===== config.mk =====
export PLATFORM = ihp-sg13g2
export DESIGN_NAME = uart_rx_param
export DESIGN_NICKNAME = d
export VERILOG_FILES = /design/src/rtl/uart_pkg.sv /design/src/rtl/uart_rx_sampler.sv /design/src/rtl/uart_rx_param.sv
export SDC_FILE = /design/constraint.sdc
export NUM_CORES = 1
export LEC_CHECK = 0
export BUFFER_PORTS_ARGS = -buffer_cell sg13g2_buf_4
export CORE_UTILIZATION = 35
export DETAILED_ROUTE_END_ITERATION = 8
export PLACE_DENSITY = 0.53
export SLEW_MARGIN = 10
export SYNTH_ARGS = -nofsm -noshare
export SYNTH_HDL_FRONTEND = slang
export SYNTH_SLANG_ARGS = --single-unit

===== constraint.sdc =====
create_clock -name clk -period 1.5 [get_ports clk]
set_clock_uncertainty 0.05 [all_clocks]
set_input_delay 0.375 -clock clk [delete_from_list [all_inputs] [get_ports clk]]
set_output_delay 0.375 -clock clk [all_outputs]
set_load 0.05 [all_outputs]

===== src/rtl/uart_pkg.sv =====
`default_nettype none
// ============================================================================
// Module      : uart_pkg
// Description : Shared types and constants for the parametrised UART receiver.
//               Defines the receiver state encoding, the parity-mode encodings
//               and a helper that turns the running XOR of a frame into a
//               parity-error flag.
// Revision    : 1.0 - initial release
// ============================================================================
package uart_pkg;

    typedef enum logic [2:0] {
        IDLE   = 3'd0,
        START  = 3'd1,
        DATA   = 3'd2,
        PARITY = 3'd3,
        STOP   = 3'd4
    } rx_state_t;

    localparam int PAR_NONE = 0;
    localparam int PAR_ODD  = 1;
    localparam int PAR_EVEN = 2;

    // xor_all is the XOR of every data bit and the received parity bit.
    // Odd parity expects that XOR to be 1, even parity expects 0.
    function automatic logic parity_error(input int mode, input logic xor_all);
        logic err;
        err = 1'b0;
        case (mode)
            PAR_ODD:  err = ~xor_all;
            PAR_EVEN: err = xor_all;
            default:  err = 1'b0;
        endcase
        return err;
    endfunction

endpackage
`default_nettype wire


===== src/rtl/uart_rx_sampler.sv =====
`default_nettype none
// ============================================================================
// Module      : uart_rx_sampler
// Description : Front end of the UART receiver. Brings the asynchronous RX pin
//               into the clock domain through two flops, detects the falling
//               edge that marks a start bit and produces the bit decision used
//               by the receiver FSM.
//               Build option UART_RX_MAJORITY_EN: bit_val is the 2-of-3
//               majority of rx_s over three consecutive cycles; otherwise
//               bit_val is rx_s itself.
// Ports       : clk      - system clock
//               rst_n    - asynchronous active-low reset
//               in_data  - raw RX pin, idle high
//               rx_s     - synchronised RX line
//               rx_fall  - rx_s went 1 -> 0 on this cycle
//               bit_val  - bit decision (single sample or majority)
// Revision    : 1.0 - initial release
// ============================================================================
module uart_rx_sampler (
    input  logic clk,
    input  logic rst_n,
    input  logic in_data,
    output logic rx_s,
    output logic rx_fall,
    output logic bit_val
);

    logic r_sync1;
    logic r_sync2;
    logic r_rx_d1;     // rx_s delayed by one cycle

`ifdef UART_RX_MAJORITY_EN
    logic r_rx_d2;     // rx_s delayed by two cycles

    always_ff @(posedge clk or negedge rst_n) begin
        if (!rst_n) begin
            r_rx_d2 <= 1'b1;
        end else begin
            r_rx_d2 <= r_rx_d1;
        end
    end

    // Evaluated one cycle after the nominal mid-bit point, so the three
    // taps cover mid-1, mid and mid+1.
    assign bit_val = (r_sync2 & r_rx_d1) | (r_sync2 & r_rx_d2) | (r_rx_d1 & r_rx_d2);
`else
    assign bit_val = r_sync2;
`endif

    // Reset to the idle level so leaving reset never looks like a start bit.
    always_ff @(posedge clk or negedge rst_n) begin
        if (!rst_n) begin
            r_sync1 <= 1'b1;
            r_sync2 <= 1'b1;
            r_rx_d1 <= 1'b1;
        end else begin
            r_sync1 <= in_data;
            r_sync2 <= r_sync1;
            r_rx_d1 <= r_sync2;
        end
    end

    assign rx_s    = r_sync2;
    assign rx_fall = r_rx_d1 & ~r_sync2;

endmodule
`default_nettype wire


===== src/rtl/uart_rx_param.sv =====
`default_nettype none
// ============================================================================
// Module      : uart_rx_param
// Description : Parametrised UART receiver with configurable data width,
//               parity mode, stop-bit count and bit-period divider. Rejects
//               false starts, checks parity and stop bits, and presents each
//               word on a valid/ready interface with sticky overrun detection.
//               Build option UART_RX_MAJORITY_EN: 2-of-3 majority bit
//               decisions, all sample points one cycle later.
// Parameters  : CLK_DIV   - clk cycles per bit (>= 16)
//               DATA_BITS - data bits per frame (5..9)
//               PARITY    - 0 none, 1 odd, 2 even
//               STOP_BITS - 1 or 2
// Ports       : clk           - system clock
//               rst_n         - asynchronous active-low reset
//               in_data       - raw RX pin, idle high
//               o_data        - received word, LSB first on the line
//               o_valid       - o_data and error flags are valid
//               i_ready       - consumer accepts the word
//               o_parity_err  - parity mismatch for o_data
//               o_frame_err   - a stop bit was sampled low for o_data
//               o_overrun     - sticky, a word was overwritten unread
//               i_clr_overrun - clears o_overrun
//               busy          - frame reception in progress
// Revision    : 1.0 - initial release
// ============================================================================
module uart_rx_param #(
    parameter int CLK_DIV   = 10416,
    parameter int DATA_BITS = 8,
    parameter int PARITY    = 0,
    parameter int STOP_BITS = 1
) (
    input  logic                 clk,
    input  logic                 rst_n,
    input  logic                 in_data,
    output logic [DATA_BITS-1:0] o_data,
    output logic                 o_valid,
    input  logic                 i_ready,
    output logic                 o_parity_err,
    output logic                 o_frame_err,
    output logic                 o_overrun,
    input  logic                 i_clr_overrun,
    output logic                 busy
);

    import uart_pkg::*;

    localparam int BAUD_W = $clog2(CLK_DIV);
    localparam int BIT_W  = $clog2(DATA_BITS + 1);

`ifdef UART_RX_MAJORITY_EN
    localparam int c_SAMPLE_OFS = 1;
`else
    localparam int c_SAMPLE_OFS = 0;
`endif

    // Only the start-bit check carries the majority offset: the baud counter
    // restarts from that point, so every later sample inherits the shift.
    localparam logic [BAUD_W-1:0] c_HALF_CNT  = BAUD_W'(CLK_DIV / 2 - 1 + c_SAMPLE_OFS);
    localparam logic [BAUD_W-1:0] c_FULL_CNT  = BAUD_W'(CLK_DIV - 1);
    localparam logic [BIT_W-1:0]  c_LAST_BIT  = BIT_W'(DATA_BITS - 1);
    localparam logic [BIT_W-1:0]  c_LAST_STOP = BIT_W'(STOP_BITS - 1);

    logic w_rx_s;
    logic w_rx_fall;
    logic w_bit_val;

    rx_state_t            r_state;
    logic [BAUD_W-1:0]    r_baud_cnt;
    logic [BIT_W-1:0]     r_bit_cnt;
    logic [DATA_BITS-1:0] r_shift;
    logic                 r_par_err;
    logic                 r_frame_err;
    logic                 r_done;
    logic                 r_busy;

    uart_rx_sampler u_sampler (
        .clk     (clk),
        .rst_n   (rst_n),
        .in_data (in_data),
        .rx_s    (w_rx_s),
        .rx_fall (w_rx_fall),
        .bit_val (w_bit_val)
    );

    // ------------------------------------------------------------------------
    // Receive FSM
    // ------------------------------------------------------------------------
    always_ff @(posedge clk or negedge rst_n) begin
        if (!rst_n) begin
            r_state     <= IDLE;
            r_baud_cnt  <= '0;
            r_bit_cnt   <= '0;
            r_shift     <= '0;
            r_par_err   <= 1'b0;
            r_frame_err <= 1'b0;
            r_done      <= 1'b0;
            r_busy      <= 1'b0;
        end else begin
            r_done <= 1'b0;
            case (r_state)
                IDLE: begin
                    // A line held low after a break never produces a new
                    // edge, so the receiver waits here until it recovers.
                    if (w_rx_fall && !w_rx_s) begin
                        r_state    <= START;
                        r_baud_cnt <= '0;
                        r_busy     <= 1'b1;
                    end
                end

                START: begin
                    if (r_baud_cnt == c_HALF_CNT) begin
                        if (w_bit_val) begin
                            // Line is back high at mid start bit: glitch.
                            r_state <= IDLE;
                            r_busy  <= 1'b0;
                        end else begin
                            r_state     <= DATA;
                            r_bit_cnt   <= '0;
                            r_baud_cnt  <= '0;
                            r_par_err   <= 1'b0;
                            r_frame_err <= 1'b0;
                        end
                    end else begin
                        r_baud_cnt <= r_baud_cnt + BAUD_W'(1);
                    end
                end

                DATA: begin
                    if (r_baud_cnt == c_FULL_CNT) begin
                        r_baud_cnt <= '0;
                        // Shifting in from the top leaves the first bit
                        // received at the LSB after DATA_BITS samples.
                        r_shift <= {w_bit_val, r_shift[DATA_BITS-1:1]};
                        if (r_bit_cnt == c_LAST_BIT) begin
                            r_bit_cnt <= '0;
                            r_state   <= (PARITY != PAR_NONE) ? uart_pkg::PARITY : STOP;
                        end else begin
                            r_bit_cnt <= r_bit_cnt + BIT_W'(1);
                        end
                    end else begin
                        r_baud_cnt <= r_baud_cnt + BAUD_W'(1);
                    end
                end

                uart_pkg::PARITY: begin
                    if (r_baud_cnt == c_FULL_CNT) begin
                        r_baud_cnt <= '0;
                        r_par_err  <= parity_error(PARITY, (^r_shift) ^ w_bit_val);
                        r_state    <= STOP;
                    end else begin
                        r_baud_cnt <= r_baud_cnt + BAUD_W'(1);
                    end
                end

                STOP: begin
                    if (r_baud_cnt == c_FULL_CNT) begin
                        r_baud_cnt <= '0;
                        if (!w_bit_val) begin
                            r_frame_err <= 1'b1;
                        end
                        // Leave at the last mid-stop sample so the next start
                        // edge is caught even in back-to-back traffic.
                        if (r_bit_cnt == c_LAST_STOP) begin
                            r_bit_cnt <= '0;
                            r_state   <= IDLE;
                            r_busy    <= 1'b0;
                            r_done    <= 1'b1;
                        end else begin
                            r_bit_cnt <= r_bit_cnt + BIT_W'(1);
                        end
                    end else begin
                        r_baud_cnt <= r_baud_cnt + BAUD_W'(1);
                    end
                end

                default: begin
                    r_state    <= IDLE;
                    r_baud_cnt <= '0;
                    r_bit_cnt  <= '0;
                    r_busy     <= 1'b0;
                end
            endcase
        end
    end

    // ------------------------------------------------------------------------
    // Output register and handshake
    // ------------------------------------------------------------------------
    always_ff @(posedge clk or negedge rst_n) begin
        if (!rst_n) begin
            o_data       <= '0;
            o_valid      <= 1'b0;
            o_parity_err <= 1'b0;
            o_frame_err  <= 1'b0;
            o_overrun    <= 1'b0;
        end else begin
            if (r_done) begin
                // A new word always wins over a handshake on the same cycle.
                o_data       <= r_shift;
                o_parity_err <= r_par_err;
                o_frame_err  <= r_frame_err;
                o_valid      <= 1'b1;
                if (o_valid && !i_ready) begin
                    o_overrun <= 1'b1;
                end else if (i_clr_overrun) begin
                    o_overrun <= 1'b0;
                end
            end else begin
                if (o_valid && i_ready) begin
                    o_valid <= 1'b0;
                end
                if (i_clr_overrun) begin
                    o_overrun <= 1'b0;
                end
            end
        end
    end

    assign busy = r_busy;

endmodule
`default_nettype wire


## Yosys cells after proc, flatten, opt, wreduce, memory -nomap -nowiden

Index checks and enable logic that the tools add are counted.

| operators by class | value |
|---|---|
| $add $sub $neg | 2 |
| equality and inequality tests | 18 |
| multiplexer cells | 42 |
| bitwise logic cells | 4 |
| reduce and logical (&&, ||, !) cells | 20 |

Operator list:

| kind | number |
|---|---|
| two-way mux 14 bit | 4 |
| one-hot mux 14 bit (3 select lines) | 1 |
| two-way mux 4 bit | 6 |
| two-way mux 3 bit | 7 |
| two-way mux 1 bit | 18 |
| != test 2 bit (second input constant) | 9 |
| one-hot mux 4 bit (4 select lines) | 1 |
| one-hot mux 3 bit (5 select lines) | 1 |
| adder 14 x 1 -> 14 bit (second input constant) | 1 |
| == test 14 x 13 -> 1 bit (second input constant) | 1 |
| == test 14 bit (second input constant) | 1 |
| AND reduction 5 bit | 2 |
| AND reduction 7 bit | 1 |
| == test 3 x 2 -> 1 bit (second input constant) | 2 |
| AND reduction 6 bit | 1 |
| nonzero test 2 bit | 3 |
| adder 4 x 1 -> 4 bit (second input constant) | 1 |
| == test 4 x 3 -> 1 bit (second input constant) | 1 |
| zero test 4 bit | 1 |
| one-hot mux 1 bit (2 select lines) | 2 |
| one-hot mux 1 bit (4 select lines) | 1 |
| AND reduction 2 bit | 2 |
| AND reduction 4 bit | 1 |
| OR reduction 2 bit | 2 |
| 11 further kinds | 16 |

| storage, ports and cells | value |
|---|---|
| bits in registers | 48 |
| input port bits | 5 |
| output and inout bits | 13 |
| word-level logic and storage cells | 102 |

## Longest topological paths before layout

Gate-level depths: netlist of run 1.

| logic depth | value |
|---|---|
| word-level depth | 5 |
| mapped depth | 7 |
| depth with buffers taken out | 5 |

## By module

Synthesis of run 1 repeated with hierarchy kept, for this count alone.

| unflattened totals | value |
|---|---|
| cell total of the unflattened synthesis | 240 |
| area, all modules | 4,290.9 um^2 |

By module, submodules not included:

| module | times used | cells each | area an instance (um^2) | sequential area each (um^2) |
|---|---|---|---|---|
| uart_rx_param | 1 | 233 | 4,113.1 | 2,106.5 |
| uart_rx_sampler | 1 | 7 | 177.8 | 147.0 |

## Least setup slack after synthesis of run 1

Ideal clock, no wire load.

| path | value |
|---|---|
| kind | reg2reg |
| start point | register r_baud_cnt[8] |
| end point | register r_bit_cnt[0] |
| arrival | 1.066 ns |
| data required time | 1.328 ns |
| setup slack | 0.262 ns |
| stages on the path, launching flop included | 7 |
| path buffers | 1 |
| clock period less this slack | 1.238 ns |
| path through | dfrbpq_1 -> buf_16 -> or2_2 -> nor4_2 -> nand4_1 -> a22oi_1 -> mux2_1 |

| on the way | value |
|---|---|
| longest elaborated chain between the ends | 3 |

Ends and longest elaborated chain:

| what | line | text |
|---|---|---|
| from (decl) | uart_rx_param.sv:69 | `logic [BAUD_W-1:0] r_baud_cnt;` |
| from (signal assigned) | uart_rx_param.sv:126 | `r_baud_cnt <= r_baud_cnt + BAUD_W'(1);` |
| from (signal assigned) | uart_rx_param.sv:143 | `r_baud_cnt <= r_baud_cnt + BAUD_W'(1);` |
| from (signal assigned) | uart_rx_param.sv:153 | `r_baud_cnt <= r_baud_cnt + BAUD_W'(1);` |
| == test 14 bit or == test 14 x 13 -> 1 bit (tied branches) | uart_rx_param.sv:131, uart_rx_param.sv:158, uart_rx_param.sv:113 |  |
| != test 2 bit (no source line) | n/a |  |
| AND reduction 5 bit (no source line) (*) | n/a |  |
| to (signal assigned) | uart_rx_param.sv:140 | `r_bit_cnt <= r_bit_cnt + BIT_W'(1);` |
| to (signal assigned) | uart_rx_param.sv:171 | `r_bit_cnt <= r_bit_cnt + BIT_W'(1);` |
| to (decl) | uart_rx_param.sv:70 | `logic [BIT_W-1:0] r_bit_cnt;` |

Every way passes the cells marked *; elsewhere a longest branch is shown, timed or not.
A chain may end at the register's enable or synchronous reset.

## Worst setup path in the final report of run 1

Same ends and word-level chain as after synthesis.

==> results of run 1 <==
-- cell usage after synthesis (8+ instances only) --
library cell,count
mux2_1,19
nor2b_1,12
nand3_1,9
nand4_1,14
a22oi_1,8
nor3_1,10
o21ai_1,15
a21oi_1,16
inv_1,14
dfrbpq_1,46
a21o_1,9
and2_1,9
nand2_1,17
nor2_1,14
-- stage by stage --
stage / utilization (%) / cell area [um2] / hold slack, ns
2_1_floorplan: - / 4530 / 0.134
3_3_place_gp: 39.3 / 4890 / 0.137
3_5_place_dp: 39.3 / 4890 / 0.134
4_1_cts: 40.5 / 5030 / 0.148
5_1_grt: 40.5 / 5030 / 0.148
6_report: 40.5 / 5030 / 0.145
-- sequential cells by signal, indices dropped and copies added, names as in the netlist, 3 cells and up --
register / flops
o_data: 8
r_baud_cnt: 14
r_bit_cnt: 4
r_shift: 8
r_state: 3
-- power groups by stage --
stage	Combinational (W)	Clock (W)	Sequential (W)
finish	0.000628	0.000492	0.00187
global route	0.000698	0.000566	0.00188
CTS	0.000632	0.000517	0.00187
detailed placement	0.000627	0	0.00189
global placement	0.000633	0	0.00189
floorplan	0.000423	0	0.00188
-- cell type report --
class	instances	area (um2)
flip-flops and latches	46	2250
tie cells	1	7.26
inverters	14	76.2
clock inverters	2	10.9
clock buffers	9	131
multi-input cells	193	2090
repair buffers	46	461
fillers	771	7390
-- worst register-to-register path: stages, from the launching register on --
cell	delay [ns]
dfrbpq_1	0.22
or2_2	0.17
nor4_2	0.17
nand4_1	0.29
a22oi_1	0.23
mux2_1	0.20
-- logic make-up (layout without fill, tap and decap cells) --
kind of cell              Yosys count  in the layout  synth area share, %
AOI/OAI and AO/OA                  54             54                 12.6
muxes                              19             19                 7.60
and+or+nand+nor                   113            113                 23.7
buffers and inverters              23             71                 4.08
xor gates and xnor gates            7              7                 2.24
DFF                                46             46                 49.7
other                               1              1                0.160
-- placed cells by master, fill, tap and decap left out, types with 10 or more instances in the layout --
master	instances
nor2b_1	12
buf_1	27
dfrbpq_1	46
mux2_1	19
nor2_1	14
o21ai_1	15
buf_4	26
a21oi_1	16
nand4_1	14
inv_1	16
nand2_1	17
nor3_1	10
-- per-layer routing --
layer	global-route usage (%)	up-vias	wire length [um]
Metal3	8.55	31	3760
Metal2	12.9	930	4240
Metal1	-	1071	-
Metal4	0	0	149
Metal5	0	-	0
-- how the worst max path moves through the flow --
stage / depth (start not counted) / slack (ns) / end / startpoint
finish: 5 / 0.06 / r_bit_cnt[0] / r_baud_cnt[8]
global placement: 6 / 0.11 / r_bit_cnt[0] / r_baud_cnt[5]
detailed placement: 5 / 0.10 / r_bit_cnt[0] / r_baud_cnt[9]
CTS: 5 / 0.09 / r_bit_cnt[0] / r_baud_cnt[9]
global route: 5 / 0.0006 / r_bit_cnt[0] / r_baud_cnt[8]
floorplan: 6 / 0.26 / r_bit_cnt[0] / r_baud_cnt[8]
==> summary.txt, run 1 <==
Status
  • Status: finished, final reports clean

Timing
  • Slew Limit Headroom: 83.9%
  • Pins over their slew limit: 0
  • Ratio of final minimum period to clock period: 96.3%
  • Max-fanout violation count: 0
  • Setup ws final: 0.0554 ns
  • Final setup vio count: 0
  • Setup repair after global routing missed its margin: false
  • Hold Vio Cnt, Final: 0
  • Post-route minimum period: 1.44 ns
  • Setup TNS: 0 ns
  • F_max: 692 MHz
  • Worst-margin pin slew: 0.403 ns

Setup path
  • Reg-to-reg slack, setup: 0.06 ns
  • Bufs and invs on worst path: 0
  • RR Startpoint: r_baud_cnt[8]
  • CP max stage delay: 0.29 ns
  • Worst setup path category: register to register
  • Worst path top cell family by delay: simple AND/OR/NAND/NOR gates
  • FF-to-FF path depth: 5
  • CP Data Required Time: 1.57 ns
  • Worst Setup End Kind: register
  • WP data arrival: 1.51 ns
  • Reg-to-reg endpoint: r_bit_cnt[0]
  • Cell Chain, Critical Path: or2_2 -> nor4_2 -> nand4_1 -> a22oi_1 -> mux2_1
  • Slowest CP cell: nand4_1
  • Critical path peak fanout: 7
  • Critical path launch point type: register

Die
  • Initial Util: 36.5%
  • Core area: 0.0124 mm2
  • Tap cells: 0
  • Die W: 149 um
  • I/O pin cnt: 18
  • Row cnt: 29
  • Die H: 149 um
  • Die area: 0.0221 mm2

Clocking
  • H-tree Lvls: 3
  • Skew-Pair Late Insertion Delay: 0.23 ns
  • Postcts setup bufs: 0
  • Num CTS Buffers: 9
  • CTS tree: built
  • Max clock buf depth: 2
  • Clock sinks: 46
  • Clock root buffer: buf_4
  • Worst-path clk slew: 0.05 ns
  • Cts hold-fix bufs: 0
  • Post-CTS Resized: 0

Worst hold path
  • Min-delay src: u_sampler.r_sync1
  • WHS Endpoint: u_sampler.bit_val
  • Hold Crit Class: register to register
  • Hold Path Cell Cnt: 0

Final layout
  • P&R area growth vs syn: 10.9%
  • Nets@finish: 316
  • Antenna Cells: 0
  • Cell Count, Final, Fillers Out: 311
  • Share of post-route cells with drive strength above 1: 10.9%

Logic synthesis
  • FF+latch count, synth: 46
  • Yosys top cell area share: 49.7%
  • Syn nets: 268
  • Gate count of the mapped netlist: 263
  • Mean post-synth cell area: 17.2 um2
  • Post-synthesis cell area: 0.00453 mm2
  • Distinct cells, synth: 32
  • Register area share after synthesis: 49.7%
  • Area leader, netlist: dfrbpq_1
  • Dominant synthesized flop cell: dfrbpq_1
  • Number of synthesis warnings: 1
  • Ranking of synthesized cells by area: dfrbpq_1 (50%), mux2_1 (7.6%), nand4_1 (3.4%)

Global routing
  • Vias in the first global route: 2029
  • Total gr overflow: 0
  • Antenna violations before repair: 0
  • Largest net degree at the start of global routing: 9
  • First-pass GRT wire length: 13.0 mm
  • Total track usage: 5.23%

Detailed routing
  • Residual DRC: 0
  • Final wirelength: 8.15 mm
  • Post-route ant nets: 0
  • Pre-antenna DRT Iters: 4
  • Vias/cell: 6.53
  • Drt wl/cell: 26.2 um
  • Initial DRC count: 83
  • Vias: 2032

Power and ir drop
  • Clk pwr share: 16.4%
  • Power per Cell Area: 596 mW/mm2
  • Switch Pwr: 0.000751 W
  • Internal Pwr Total: 0.00224 W
  • Final Power: 0.00300 W
  • Sw frac: 25.1%
  • Leakage dissipation: 483 nW
  • Max IR drop VDD: 0.00485 V
  • Gate power share: 21.0%
  • Sequential share of power: 62.6%

Placed design
  • Placed Cells incl. Taps: 300
  • IO Port Bufs: 16
  • Pre-CTS setup slack: 0.101 ns
  • Dpl hpwl: 6.20 mm
  • Gpl congestion: 0.464

Job
  • MaxCap Viol Count: 0
Note: power is estimated with default switching activity, not from simulation.
==> run 2: changes to the inputs <==
==> constraint.sdc (replaced) <==
create_clock -name clk -period 1.7 [get_ports clk]
set_clock_uncertainty 0.05 [all_clocks]
set_input_delay 0.425 -clock clk [delete_from_list [all_inputs] [get_ports clk]]
set_output_delay 0.425 -clock clk [all_outputs]
set_load 0.05 [all_outputs]
==> summary.txt, run 2 (synthesis gave the netlist of run 1 again) <==
Die
  • Die area: 0.0221 mm2 (unchanged)
  • Die H: 149 um (unchanged)
  • Die W: 149 um (unchanged)
  • I/O pin cnt: 18 (unchanged)
  • Row cnt: 29 (unchanged)
  • Core area: 0.0124 mm2 (unchanged)
  • Tap cells: 0 (unchanged)
  • Initial Util: 36.5% (unchanged)

Final layout
  • Nets@finish: 306 (was 316)
  • Largest register FFs: 14 (unchanged)
  • Final design instance area without fill: 0.00495 mm2 (was 0.00503 mm2)
  • Top reg by flops: r_baud_cnt (unchanged)
  • Largest registers: r_baud_cnt: 14 flops, o_data: 8 flops, r_shift: 8 flops (unchanged)
  • Fill count: 789 (was 771)
  • Commonest cells after routing, fill and taps aside: dfrbpq_1 (46), buf_4 (25), mux2_1 (19), buf_1 (19), nand2_1 (17) (was dfrbpq_1 (46), buf_1 (27), buf_4 (26), mux2_1 (19), nand2_1 (17))
  • P&R area growth vs syn: 9.08% (was 10.9%)
  • Commonest non-fill, non-tap cell in the layout: dfrbpq_1 (unchanged)
  • Share of post-route cells with drive strength above 1: 10.6% (was 10.9%)
  • Antenna Cells: 0 (unchanged)

Placed design
  • Placed instance area: 0.00480 mm2 (was 0.00489 mm2)
  • Pre-CTS setup slack: 0.285 ns (was 0.101 ns)
  • Dpl hpwl: 6.16 mm (was 6.20 mm)
  • Gpl congestion: 0.447 (was 0.464)
  • IO Port Bufs: 16 (unchanged)

Detailed routing
  • Final wirelength: 8.19 mm (was 8.15 mm)
  • Vias/cell: 6.72 (was 6.53)
  • Initial DRC count: 112 (was 83)
  • Vias: 2022 (was 2032)
  • Residual DRC: 0 (unchanged)
  • Post-route ant nets: 0 (unchanged)
  • Pre-antenna DRT Iters: 4 (unchanged)
  • Drt wl/cell: 27.2 um (was 26.2 um)

Clocking
  • CTS tree: built (unchanged)
  • Worst-path clk slew: 0.05 ns (about the same)
  • Max clock buf depth: 2 (unchanged)
  • Cts hold-fix bufs: 0 (unchanged)
  • Postcts setup bufs: 0 (unchanged)
  • Clock sinks: 46 (unchanged)
  • Num CTS Buffers: 9 (unchanged)
  • Skew-Pair Late Insertion Delay: 0.23 ns (about the same)
  • Clock root buffer: buf_4 (unchanged)
  • H-tree Lvls: 3 (unchanged)
  • Post-CTS Resized: 0 (unchanged)

Setup path
  • WP data arrival: 1.50 ns (was 1.51 ns)
  • Critical path launch point type: register (unchanged)
  • Worst setup path category: register to register (unchanged)
  • CP Data Required Time: 1.77 ns (was 1.57 ns)
  • Worst Setup End Kind: register (unchanged)
  • Critical path peak fanout: 7 (unchanged)

Global routing
  • Antenna violations before repair: 0 (unchanged)
  • Largest net degree at the start of global routing: 9 (unchanged)
  • Vias in the first global route: 2118 (was 2029)
  • First-pass GRT wire length: 13.4 mm (was 13.0 mm)
  • Total track usage: 5.40% (was 5.23%)
  • Total gr overflow: 0 (unchanged)

Status
  • Status: finished, final reports clean (unchanged)

Timing
  • Worst-margin pin slew: 0.385 ns (was 0.403 ns)
  • F_max: 700 MHz (was 692 MHz)
  • Max-fanout violation count: 0 (unchanged)
  • Setup repair after global routing missed its margin: false (unchanged)
  • Ratio of final minimum period to clock period: 84.1% (was 96.3%)
  • Pins over their slew limit: 0 (unchanged)
  • Final setup vio count: 0 (unchanged)
  • Hold_ws: 0.147 ns (was 0.145 ns)
  • Hold Vio Cnt, Final: 0 (unchanged)
  • Slew Limit Headroom: 84.7% (was 83.9%)
  • Setup ws final: 0.271 ns (was 0.0554 ns)
  • Post-route minimum period: 1.43 ns (was 1.44 ns)
  • Setup TNS: 0 ns (unchanged)

Job
  • MaxCap Viol Count: 0 (unchanged)

Worst hold path
  • Hold Crit Class: register to register (unchanged)

Power and ir drop
  • Leakage dissipation: 481 nW (was 483 nW)
  • Power per Cell Area: 534 mW/mm2 (was 596 mW/mm2)
  • Max IR drop VDD: 0.00646 V (was 0.00485 V)
==> run 2: layout make-up <==
class	count	area [um2]	area share (%)
Clock inverter	2	10.9	0.220
Timing Repair Buffer	36	379	7.67
Clock buffer	9	131	2.64
Multi-Input combinational cell	193	2090	42.2
Tie cell	1	7.26	0.147
Inverter	14	76.2	1.54
Sequential cell	46	2250	45.6
==> run 2: routing by layer <==
metal   GRT usage (%)  vias up  wire length (um)
Metal3           8.75       39              3670
Metal5              0        -                 0
Metal2           13.4      925              4350
Metal4              0        0               171
Metal1              -     1058                 -
==> run 2: where the power goes <==
| group | internal, W | switching [W] |
|---|---|---|
| Combinational | 0.000195 | 0.000347 |
| Clock | 0.000198 | 0.000245 |
| Sequential | 0.00158 | 0.0000742 |
==> run 2: stage by stage <==
step / utilization (%) / total power, W / std cells
4_1_cts: 39.8 / 0.00266 / 301
6_report: 39.8 / 0.00264 / 301
5_1_grt: 39.8 / 0.00278 / 301
3_5_place_dp: 38.7 / 0.00221 / 290
3_3_place_gp: 38.7 / 0.00221 / 290
2_1_floorplan: - / 0.00204 / 263
==> run 2: final timing paths <==
check / from / end / slack, ns / cells after the start
max in group asynchronous: rst_n / r_shift[4] / 0.95 / 2
min in group asynchronous: rst_n / r_baud_cnt[4] / 0.51 / 2
worst min-delay path: u_sampler.r_sync1 / u_sampler.bit_val / 0.15 / 0
worst max-delay path: r_baud_cnt[3] / r_bit_cnt[0] / 0.27 / 5
worst min register to register: u_sampler.r_sync1 / u_sampler.bit_val / 0.15 / 0
worst max register to register: r_baud_cnt[3] / r_bit_cnt[0] / 0.27 / 5
==> run 2: critical path, stage by stage (launching register included) <==
cell,delay [ns]
dfrbpq_1,0.27
and4_1,0.27
and4_1,0.22
nand3_1,0.15
a22oi_1,0.16
mux2_1,0.19
